**src/rtl/mem_bus_arbiter.sv**
```systemverilog
// Two-master arbiter sharing one memory port between instruction fetch and load/store.
// Data side wins ties, bounded by a streak counter so a waiting fetch cannot starve.
module mem_bus_arbiter #(
    parameter int unsigned ADDR_W       = 32,
    parameter int unsigned DATA_W       = 32,
    parameter int unsigned MAX_D_STREAK = 4
) (
    input  logic                  clk,
    input  logic                  rst,

    input  logic                  i_req,
    input  logic [ADDR_W-1:0]     i_addr,
    output logic                  i_ack,
    output logic [DATA_W-1:0]     i_rdata,

    input  logic                  d_req,
    input  logic                  d_we,
    input  logic [DATA_W/8-1:0]   d_sel,
    input  logic [ADDR_W-1:0]     d_addr,
    input  logic [DATA_W-1:0]     d_wdata,
    output logic                  d_ack,
    output logic [DATA_W-1:0]     d_rdata,

    output logic                  mem_req,
    output logic                  mem_we,
    output logic [DATA_W/8-1:0]   mem_sel,
    output logic [ADDR_W-1:0]     mem_addr,
    output logic [DATA_W-1:0]     mem_wdata,
    input  logic                  mem_ack,
    input  logic [DATA_W-1:0]     mem_rdata,

    output logic                  stallreq_if,
    output logic                  stallreq_mem
);

    localparam int unsigned SEL_W      = DATA_W / 8;
    localparam logic [3:0]  STREAK_MAX = 4'(MAX_D_STREAK);

    typedef enum logic [1:0] {
        IDLE  = 2'd0,
        IBUSY = 2'd1,
        DBUSY = 2'd2
    } state_t;

    state_t              state_q,     state_d;
    logic [3:0]          d_streak_q,  d_streak_d;
    logic                mem_req_q,   mem_req_d;
    logic                mem_we_q,    mem_we_d;
    logic [SEL_W-1:0]    mem_sel_q,   mem_sel_d;
    logic [ADDR_W-1:0]   mem_addr_q,  mem_addr_d;
    logic [DATA_W-1:0]   mem_wdata_q, mem_wdata_d;

    logic                grant_d;
    logic                grant_i;

    // Data wins unless a fetch is waiting and data has already had its streak.
    always_comb begin
        grant_d = 1'b0;
        grant_i = 1'b0;
        if (state_q == IDLE) begin
            grant_d = d_req && (!i_req || (d_streak_q < STREAK_MAX));
            grant_i = !grant_d && i_req;
        end
    end

    always_ff @(posedge clk or negedge rst) begin
        if (!rst) begin
            state_q     <= IDLE;
            d_streak_q  <= '0;
            mem_req_q   <= 1'b0;
            mem_we_q    <= 1'b0;
            mem_sel_q   <= '0;
            mem_addr_q  <= '0;
            mem_wdata_q <= '0;
        end else begin
            state_q     <= state_d;
            d_streak_q  <= d_streak_d;
            mem_req_q   <= mem_req_d;
            mem_we_q    <= mem_we_d;
            mem_sel_q   <= mem_sel_d;
            mem_addr_q  <= mem_addr_d;
            mem_wdata_q <= mem_wdata_d;
        end
    end

    always_comb begin
        state_d     = state_q;
        d_streak_d  = d_streak_q;
        mem_req_d   = mem_req_q;
        mem_we_d    = mem_we_q;
        mem_sel_d   = mem_sel_q;
        mem_addr_d  = mem_addr_q;
        mem_wdata_d = mem_wdata_q;

        unique case (state_q)
            IDLE: begin
                if (grant_d) begin
                    state_d     = DBUSY;
                    mem_req_d   = 1'b1;
                    mem_we_d    = d_we;
                    mem_sel_d   = d_sel;
                    mem_addr_d  = d_addr;
                    mem_wdata_d = d_wdata;
                    if (!i_req) begin
                        d_streak_d = '0;
                    end else if (d_streak_q >= STREAK_MAX) begin
                        d_streak_d = STREAK_MAX;
                    end else begin
                        d_streak_d = d_streak_q + 4'd1;
                    end
                end else if (grant_i) begin
                    state_d     = IBUSY;
                    mem_req_d   = 1'b1;
                    mem_we_d    = 1'b0;
                    mem_sel_d   = '1;
                    mem_addr_d  = i_addr;
                    mem_wdata_d = '0;
                    d_streak_d  = '0;
                end
            end
            IBUSY, DBUSY: begin
                // Bus fields are held untouched; only the request drops on completion.
                if (mem_ack) begin
                    state_d   = IDLE;
                    mem_req_d = 1'b0;
                end
            end
            default: begin
                state_d   = IDLE;
                mem_req_d = 1'b0;
            end
        endcase
    end

    assign mem_req   = mem_req_q;
    assign mem_we    = mem_we_q;
    assign mem_sel   = mem_sel_q;
    assign mem_addr  = mem_addr_q;
    assign mem_wdata = mem_wdata_q;

    assign i_ack   = (state_q == IBUSY) && mem_ack;
    assign d_ack   = (state_q == DBUSY) && mem_ack;
    assign i_rdata = i_ack ? mem_rdata : '0;
    assign d_rdata = d_ack ? mem_rdata : '0;

    assign stallreq_if  = i_req && !i_ack;
    assign stallreq_mem = d_req && !d_ack;

endmodule

```
**config.mk**
```make
export PLATFORM = asap7
export DESIGN_NAME = mem_bus_arbiter
export DESIGN_NICKNAME = d
export VERILOG_FILES = /design/src/rtl/mem_bus_arbiter.sv
export SDC_FILE = /design/constraint.sdc
export NUM_CORES = 1
export LEC_CHECK = 0
export BUFFER_PORTS_ARGS = -buffer_cell BUFx2_ASAP7_75t_R
export CORE_ASPECT_RATIO = 0.9
export CORE_MARGIN = 1
export CORE_UTILIZATION = 46
export CORNER = WC
export DETAILED_ROUTE_END_ITERATION = 12
export GPL_TIMING_DRIVEN = 0
export PLACE_DENSITY = 0.84
export SYNTH_ARGS = -nofsm -noshare
export SYNTH_HDL_FRONTEND = slang
export SYNTH_SLANG_ARGS = --single-unit
```
**constraint.sdc**
```tcl
# times in ps, capacitances in fF
create_clock -name clk -period 540 [get_ports clk]
set_clock_uncertainty 15 [all_clocks]
set_input_delay 135 -clock clk [delete_from_list [all_inputs] [get_ports clk]]
set_output_delay 135 -clock clk [all_outputs]
set_load 10 [all_outputs]
```
# --- Word-level counts from Yosys, hierarchy flattened ---
# Index checks and enable logic that the tools add are counted.
word_totals:
  ff_bits: 76
  latch_bits: 0
  ram_bits: 0
  romBits: 0
  inputBits: 138
  out_inout_bits: 138
  elab_cells: 54
  memories: 0
classes:
  add_sub_neg: 1
  mul: 0
  div_mod_pow: 0
  n_lt_le_gt_ge: 2
  n_eq_ne: 4
  shift: 0
  mux: 24
  n_bitwise: 0
  n_reduce_logical: 16
op_table:
  columns: ["operator", "count"]
  rows:
  - ["$mux 32", 6]
  - ["$mux 4", 6]
  - ["$mux 1", 7]
  - ["$logic_and 1x1->1", 6]
  - ["$mux 2", 3]
  - ["$add 4x1->4 const B", 1]
  - ["$ge 4x3->1 const B", 1]
  - ["$logic_not 1->1", 4]
  - ["$lt 4x3->1 const B", 1]
  - ["$pmux 2 s2", 1]
  - ["$reduce_and 2->1", 2]
  - ["$ne 3x3->1 const B", 1]
  - ["$eq 2x1->1 const B", 1]
  - ["$eq 2x2->1 const B", 1]
  - ["$logic_not 2->1", 1]
  - ["$ne 2x2->1 const B", 1]
  - ["$pmux 1 s2", 1]
  - ["$reduce_bool 2->1", 1]
  - ["$reduce_or 2->1", 1]
  - ["$logic_or 1x1->1", 1]

# --- Depth between registers and ports, before layout ---
# Gate-level depths: netlist of the first run.
depth:
  ltp_word: 9
  ltp_mapped: 6
  mapped_depth_nobuf: 4

# --- Least setup slack after synthesis of the first run ---
# Ideal clock, no wire load.
synth_timing:
  kind: "reg-to-output"
  start: "register state_q[0]"
  end: "output port stallreq_if"
  arrival_ps: 391.6
  required_ps: 390.0
  path_slack_ps: -1.6
  path_stages_with_launch: 5
  n_path_buf: 1
  path_cell_list: "DFFASRHQNx1 > INVx1 > AND3x1 > BUFx2 > NOR2x1"
synth_between:
  elab_chain_cells: 4
synth_lines:
  columns: ["element", "line", "rtl"]
  rows:
  - ["from (decl)", "45", "state_t state_q, state_d;"]
  - ["from (signal assigned)", "76", "state_q <= state_d;"]
  - ["$eq 2x1->1", "141", "assign i_ack = (state_q == IBUSY) && mem_ack;"]
  - ["$logic_and 1x1->1", "141", null]
  - ["named net i_ack", "13", "output logic i_ack,"]
  - ["$logic_not 1->1", "146", "assign stallreq_if = i_req && !i_ack;"]
  - ["$logic_and 1x1->1", "146", null]
  - ["to (decl)", "32", "output logic stallreq_if,"]
# The timed path passes the listed nets, and every way through them passes these cells.

# --- Final worst setup path of the first run ---
layout_timing:
  start: "register state_q[1]"
  end: "output port d_rdata[23]"
layout_between:
  elab_chain_cells: 3
layout_lines:
  columns: ["element", "line", "rtl"]
  rows:
  - ["$eq 2x2->1", "142", "assign d_ack = (state_q == DBUSY) && mem_ack;"]
  - ["$logic_and 1x1->1", "142", null]
  - ["$mux 32", "144", "assign d_rdata = d_ack ? mem_rdata : '0;"]
  - ["to (decl)", "22", "output logic [DATA_W-1:0] d_rdata,"]
# No other way between the ends.

==> metrics.yaml, run 1 <==
gp_congestion: 0.587
ios: 276
drive_gt1_share_pct: 56.6
io_buffers: 275
cpLargestDelayFamily: "flip-flops"
clk_latency_ps: 92
drt-m2-wl_um: 630
synthTopCellsByArea: "DFFASRHQNx1 48%, AND2x2 10%, AO22x1 7.4%"
grt.total_usage_pct: 12.2
num_vias: 5998
cts_sinks: 75
status: "finished with violations"
rsz0062_at_grt: "yes"
finalCoreUtilization_pct: 78.4
drc: 0
yosysWarnings: 1
relSlewSlack_pct: 66.9
grt_overflow: 0
avgRoutedWirePerCell_um: 2.49
syn_avg_cell_area_um2: 0.138
synth_flop_cell: "DFFASRHQNx1"
yosysMostFrequentCell: "INVx1"
cts_tree: "done"
numCtsBuffers: 9
setup_violations: 40
drv_cap: 0
cpMostUsedCell: "BUFx6f"
hold_buffers: 0
netlist_area_um2: 58.7
synthTopCellsByCount: "78 x INVx1, 75 x DFFASRHQNx1, 68 x AND2x2, 33 x AO22x1, 32 x BUFx2"
die_area_um2: 177
internal_power_mw: 0.464
seq_power_share_pct: 24.2
htree_levels: 3
synth_seq_cells: 75
drtAntennaViolNets: 0
ys_async_sr_fraction_pct: 100
total_power_mw: 0.961
min_period_ps: 554
nFillCells: 497
routed_wl_um: 2180
n_antenna_cell: 0
cp_cell_sequence: "INVx2 -> AND3x4 -> BUFx6f -> AND2x2 -> BUFx6f"
violations: "setup timing"
end_kind: "output port"
clock_power_share_pct: 8.4
grt_pass1_vias: 5413
yosys.area.top_type: "DFFASRHQNx1"
start_util_pct: 46.9
syn_inst: 425
vias_per_cell: 6.83
ir_worst_vdd_uv: 3930
nets: 933
wl_m3_um: 1050
grt_max_degree: 29
route.m4.wl_um: 334
hold_viol: 0
p_switching_mw: 0.496
p_per_area_nw_per_um2: 9810
synthToLayoutAreaGrowth_pct: 67.0
max_freq_mhz: 1800
fin_crit_sh_pct: 103
drtIter0Drc: 176
slowest_stage: "DFFASRHQNx1"
critPathLaunchType: "flop"
slew_violations: 0
cpPeakStageDelay_ps: 118
critical_path_class: "flop to output port"
synth.top_cell.area_share_pct: 48.4
drtPass1Iterations: 4
dieHeight_um: 12.7
crit_buf_inv: 3
hold_class: "input port to async pin"
ys_seq_area_share_pct: 48.4
hpwl_um: 1370
cts_max_path_buffers: 2
die_w_um: 13.9
cp.arrival_ps: 404
fp-row-count: 39
leakagePower_nw: 1510
crit_required_ps: 390
critical_path_peak_fanout: 10
core-area_um2: 125
fin_ws_ps: -14.0
worstMarginPinSlew_ps: 106
synth_cell_type_count: 20
clkTransAtPathRegs_ps: 38
comb_power_share_pct: 67.3
swShare_pct: 51.6
grt_pass1_wl_um: 2770
clockRootBuffer: "BUFx4"
[through the flow]
stage / hold WS, ps / std cells / worst slack [ps] / instance area, um^2 / TNS [ps]
floorplan: 77.7 / 499 / 6.07 / 62.0 / 0
global placement: 81.5 / 852 / 3.20 / 84.3 / 0
detailed placement: 81.8 / 854 / -2.00 / 85.0 / -7.16
CTS: 24.8 / 874 / -5.94 / 91.0 / -155
global route: 19.3 / 878 / -25.9 / 98.1 / -804
finish: 25.7 / 878 / -14.0 / 98.1 / -257
[power groups by stage]
stage | sequential [mW] | combinational, mW | clock [mW]
global route | 0.235 | 0.663 | 0.0867
finish | 0.233 | 0.647 | 0.0812
global placement | 0.236 | 0.587 | 0
floorplan | 0.233 | 0.470 | 0
detailed placement | 0.237 | 0.591 | 0
CTS | 0.232 | 0.614 | 0.0818
[routing by layer]
metal,GRT usage (%),share of wire (%)
M2,27.2,29
M3,22.6,48
M4,5.86,15
M5,4.83,7.6
M6,0,0
M7,0,0
[layout make-up]
type	instances	area, um^2	area share [%]
inverter	78	3.44	3.51
multi-input combinational	232	25.6	26.1
tap	78	2.27	2.32
tie	75	3.28	3.35
timing repair buffer	284	29.3	29.9
clock buffer	11	1.20	1.22
clock inverter	5	0.437	0.446
buffer	40	4.05	4.13
sequential	75	28.4	29.0
[cells by family (layout without fill, tap and decap cells)]
group / Yosys count / count (layout) / synth area share (%)
AO/OA/AOI/OAI: 125 / 125 / 23.8
other: 1 / 75 / 0.0745
flip-flops: 75 / 75 / 48.4
AND/OR/NAND/NOR: 105 / 106 / 15.7
buffers and inverters: 118 / 418 / 11.8
adder cells (fa/ha/maj): 1 / 1 / 0.223
[cells in the final DEF (no fill, tap or decap)]
| master | synthesis | routed |
|---|---|---|
| BUFx12f | 0 | 33 |
| OR2x2 | 1 | 1 |
| NOR2x2 | 0 | 1 |
| OA21x2 | 26 | 26 |
| INVx5 | 0 | 1 |
| INVx1 | 78 | 76 |
| BUFx16f | 0 | 2 |
| NAND2x1 | 3 | 3 |
| AND3x2 | 0 | 1 |
| TIEHIx1 | 1 | 75 |
| AOI21x1 | 1 | 1 |
| DFFASRHQNx1 | 75 | 75 |
| BUFx10 | 0 | 1 |
| AND3x1 | 6 | 4 |
| INVx2 | 0 | 2 |
| BUFx3 | 0 | 2 |
| OR3x1 | 20 | 20 |
| AO21x1 | 29 | 29 |
| AND2x2 | 68 | 36 |
| AND2x4 | 1 | 33 |
| INVx6 | 0 | 1 |
| BUFx2 | 32 | 246 |
| AO32x1 | 26 | 26 |
| BUFx4f | 0 | 2 |
| MAJx2 | 1 | 1 |
| BUFx6f | 8 | 40 |
| BUFx4 | 0 | 9 |
| NOR2x1 | 6 | 5 |
| AND3x4 | 0 | 2 |
| INVx3 | 0 | 3 |
| AO211x2 | 1 | 1 |
| OA211x2 | 9 | 9 |
| AO22x1 | 33 | 33 |
[state kept, by name, indices dropped and copies added, names as in the netlist]
register,flops
d_streak_q,3
mem_addr,32
mem_req,1
mem_sel,4
mem_wdata,32
mem_we,1
state_q,2
[what timing repair did]
item / in CTS / in global routing
gates cloned: 1 / 3
setup endpoints to repair: 68 / 64
pin swaps: 0 / 1
setup buffers: 3 / 1
gates resized for setup: 169 / 101
[final timing paths]
kind                                              to  slack, ps                      start  cells past startpoint
max                                      d_rdata[23]        -14     state_q[1]$_DFFE_PN0P_                      5
min                        mem_wdata[21]$_DFFE_PN0P_         26                        rst                      1
max reg2reg                 mem_addr[15]$_DFFE_PN0P_         51     state_q[0]$_DFFE_PN0P_                      8
min reg2reg                d_streak_q[2]$_DFFE_PN0P_         82  d_streak_q[2]$_DFFE_PN0P_                      1
max in group asynchronous    mem_addr[7]$_DFFE_PN0P_        338                        rst                      3
min in group clk           mem_wdata[23]$_DFFE_PN0P_         49                d_wdata[23]                      2
Power figures use the tool's default switching activity.
==> run 2, diff against run 1 <==
CORE_UTILIZATION = 35   (was 46)
PLACE_DENSITY = 0.67   (was 0.84)
==> run 2 against run 1 <==
The flow still finishes with violations (setup timing). Setup slack better by 0.089 ps. Utilization fell by 16 points. Via count shrank 2.6%. Final cell count up 2.1%. Final area is 6.0% higher.
==> metrics.yaml, run 2 (synthesis gave the netlist of run 1 again) <==
n_antenna_cell: 0  # unchanged
slew_violations: 0  # unchanged
num_vias: 5844  # -2.6%
synthToLayoutAreaGrowth_pct: 77.0
final_common_cell: "BUFx2"
hold_buffers: 0  # unchanged
clk_latency_ps: 92  # about the same
setup_violations: 38  # -5.0%
startpoint: "state_q[1]$_DFFE_PN0P_"
r2r-start: "state_q[0]$_DFFE_PN0P_"
cp.arrival_ps: 404  # about the same
grt_max_degree: 31  # +6.9%
io_buffers: 275  # unchanged
start_util_pct: 35.5  # -11 points
cts_tree: "done"
fin_setup_tns_ps: -273  # -15.9 ps
p_per_area_nw_per_um2: 9520  # -2.9%
nFillCells: 799  # +61%
cts_max_path_buffers: 2  # unchanged
cpLargestDelayFamily: "buffers and inverters"
crit_buf_inv: 4  # +1
drtPass1Iterations: 4  # unchanged
min_period_ps: 554  # -0.0891 ps
worstMarginPinSlew_ps: 102  # -4.01 ps
fin_ws_ps: -13.9  # +0.0891 ps
core-area_um2: 165  # +32%
grt_overflow: 0  # unchanged
fp-row-count: 45  # +15%
max_freq_mhz: 1810  # about the same
cp.depth: 6  # +1
avgRoutedWirePerCell_um: 2.48  # -0.39%
drv_cap: 0  # unchanged
fin_crit_sh_pct: 103  # about the same
routed_wl_um: 2220  # +1.6%
rsz0062_at_grt: "yes"
vias_per_cell: 6.52  # -4.5%
die_area_um2: 224  # +26%
cp_cell_sequence: "BUFx3 -> INVx3 -> AND3x4 -> BUFx6f -> AND2x4 -> BUFx12f"
layout_common_cells: "235 x BUFx2, 76 x INVx1, 75 x DFFASRHQNx1, 75 x TIEHIx1"
cts_sinks: 75  # unchanged
r2r-end: "mem_addr[13]$_DFFE_PN0P_"
post_dp_cell_area_um2: 85.3  # +0.41%
finalInstanceArea_um2: 104  # +6.0%
die_w_um: 15.7  # +13%
grt_pass1_vias: 5493  # +1.5%
slowest_stage: "DFFASRHQNx1"
grt_pass1_wl_um: 2770  # +0.25%
crit_required_ps: 390  # about the same
htree_levels: 3  # unchanged
ios: 276  # unchanged
hpwl_um: 1410  # +2.8%
ir_worst_vdd_uv: 2640  # -33%
numCtsBuffers: 9  # unchanged
critPathLaunchType: "flop"
hold_class: "input port to async pin"
critical_path_class: "flop to output port"
leakagePower_nw: 1750  # +16%
crit_end: "d_rdata[21]"
grt.total_usage_pct: 9.64  # -2.5 points
dieHeight_um: 14.3  # +12%
clkTransAtPathRegs_ps: 38  # about the same
critical_path_peak_fanout: 5  # -5
drtIter0Drc: 159  # -9.7%
hold_viol: 0  # unchanged
clockRootBuffer: "BUFx4"
status: "finished with violations"
nets: 939  # +0.64%
drc: 0  # unchanged
gp_congestion: 0.619  # +5.4%
drtAntennaViolNets: 0  # unchanged
violations: "setup timing"
drive_gt1_share_pct: 56.9  # +0.32 points
ff2ff_path_depth: 8  # unchanged
relSlewSlack_pct: 68.1  # +1.3 points
end_kind: "output port"
cpPeakStageDelay_ps: 100  # -18 ps
ff2ff_setup_slack_ps: 40  # -11 ps
==> run 2: metal layers <==
metal / track usage [%] / up-vias / wire length (um)
M7: 0 / - / 0
M6: 0 / 0 / 0
M5: 4.71 / 2 / 184
M4: 5.09 / 178 / 282
M3: 17.3 / 564 / 1080
M2: 20.7 / 3013 / 674
M1: - / 2087 / -
==> run 2: area by class of cell <==
cell class              instances  area [um^2]  share of cell area, %
inverters                      78         3.46                   3.32
flip-flops and latches         75         28.4                   27.4
tie cells                      75         3.28                   3.16
repair buffers                289         33.1                   31.9
clock buffers                  12         1.47                   1.42
well taps                      90         2.62                   2.52
multi-input cells             233         27.1                   26.1
plain buffers                  40         4.05                   3.90
clock inverters                 4        0.379                  0.365
==> run 2: where the power goes <==
group	switching [mW]	internal, mW
registers	0.0196	0.211
clock network	0.0471	0.0426
logic	0.432	0.235
==> run 2: through the flow <==
step / worst slack (ps) / hold WS, ps / power, mW / util (%) / cells
after global routing: -24.0 / 21.2 / 1.02 / 62.9 / 896
after floorplan: 6.07 / 77.7 / 0.703 / - / 499
after global placement: -4.29 / 82.6 / 0.826 / 51.2 / 864
after CTS: -6.46 / 22.6 / 0.940 / 55.7 / 885
final: -13.9 / 26.3 / 0.989 / 62.9 / 896
after detailed placement: -6.89 / 83.1 / 0.830 / 51.6 / 866
==> run 2: timing repair <==
| item | in CTS | in global routing |
|---|---|---|
| pin swaps | 0 | 24 |
| gates cloned | 0 | 8 |
| setup endpoints to repair | 68 | 64 |
| gates resized for setup | 189 | 158 |
| setup buffers | 3 | 3 |
==> run 2: worst min-delay path by stage <==
stage | from | to | cells after the start
3_5_place_dp | d_streak_q[2]$_DFFE_PN0P_ | d_streak_q[2]$_DFFE_PN0P_ | 1
3_3_place_gp | d_streak_q[2]$_DFFE_PN0P_ | d_streak_q[2]$_DFFE_PN0P_ | 1
4_1_cts | rst | mem_wdata[20]$_DFFE_PN0P_ | 1
2_1_floorplan | d_streak_q[2]$_DFFE_PN0P_ | d_streak_q[2]$_DFFE_PN0P_ | 1
6_report | rst | mem_wdata[18]$_DFFE_PN0P_ | 1
5_1_grt | rst | mem_wdata[18]$_DFFE_PN0P_ | 1
==> run 2: worst reg2reg max path: stages (launching register included) <==
cell	delay, ps
DFFASRHQNx1	107
BUFx3	45
BUFx2	41
AND2x4	41
OA211x2	69
BUFx6f	40
OR3x1	53
OA211x2	59
BUFx6f	28
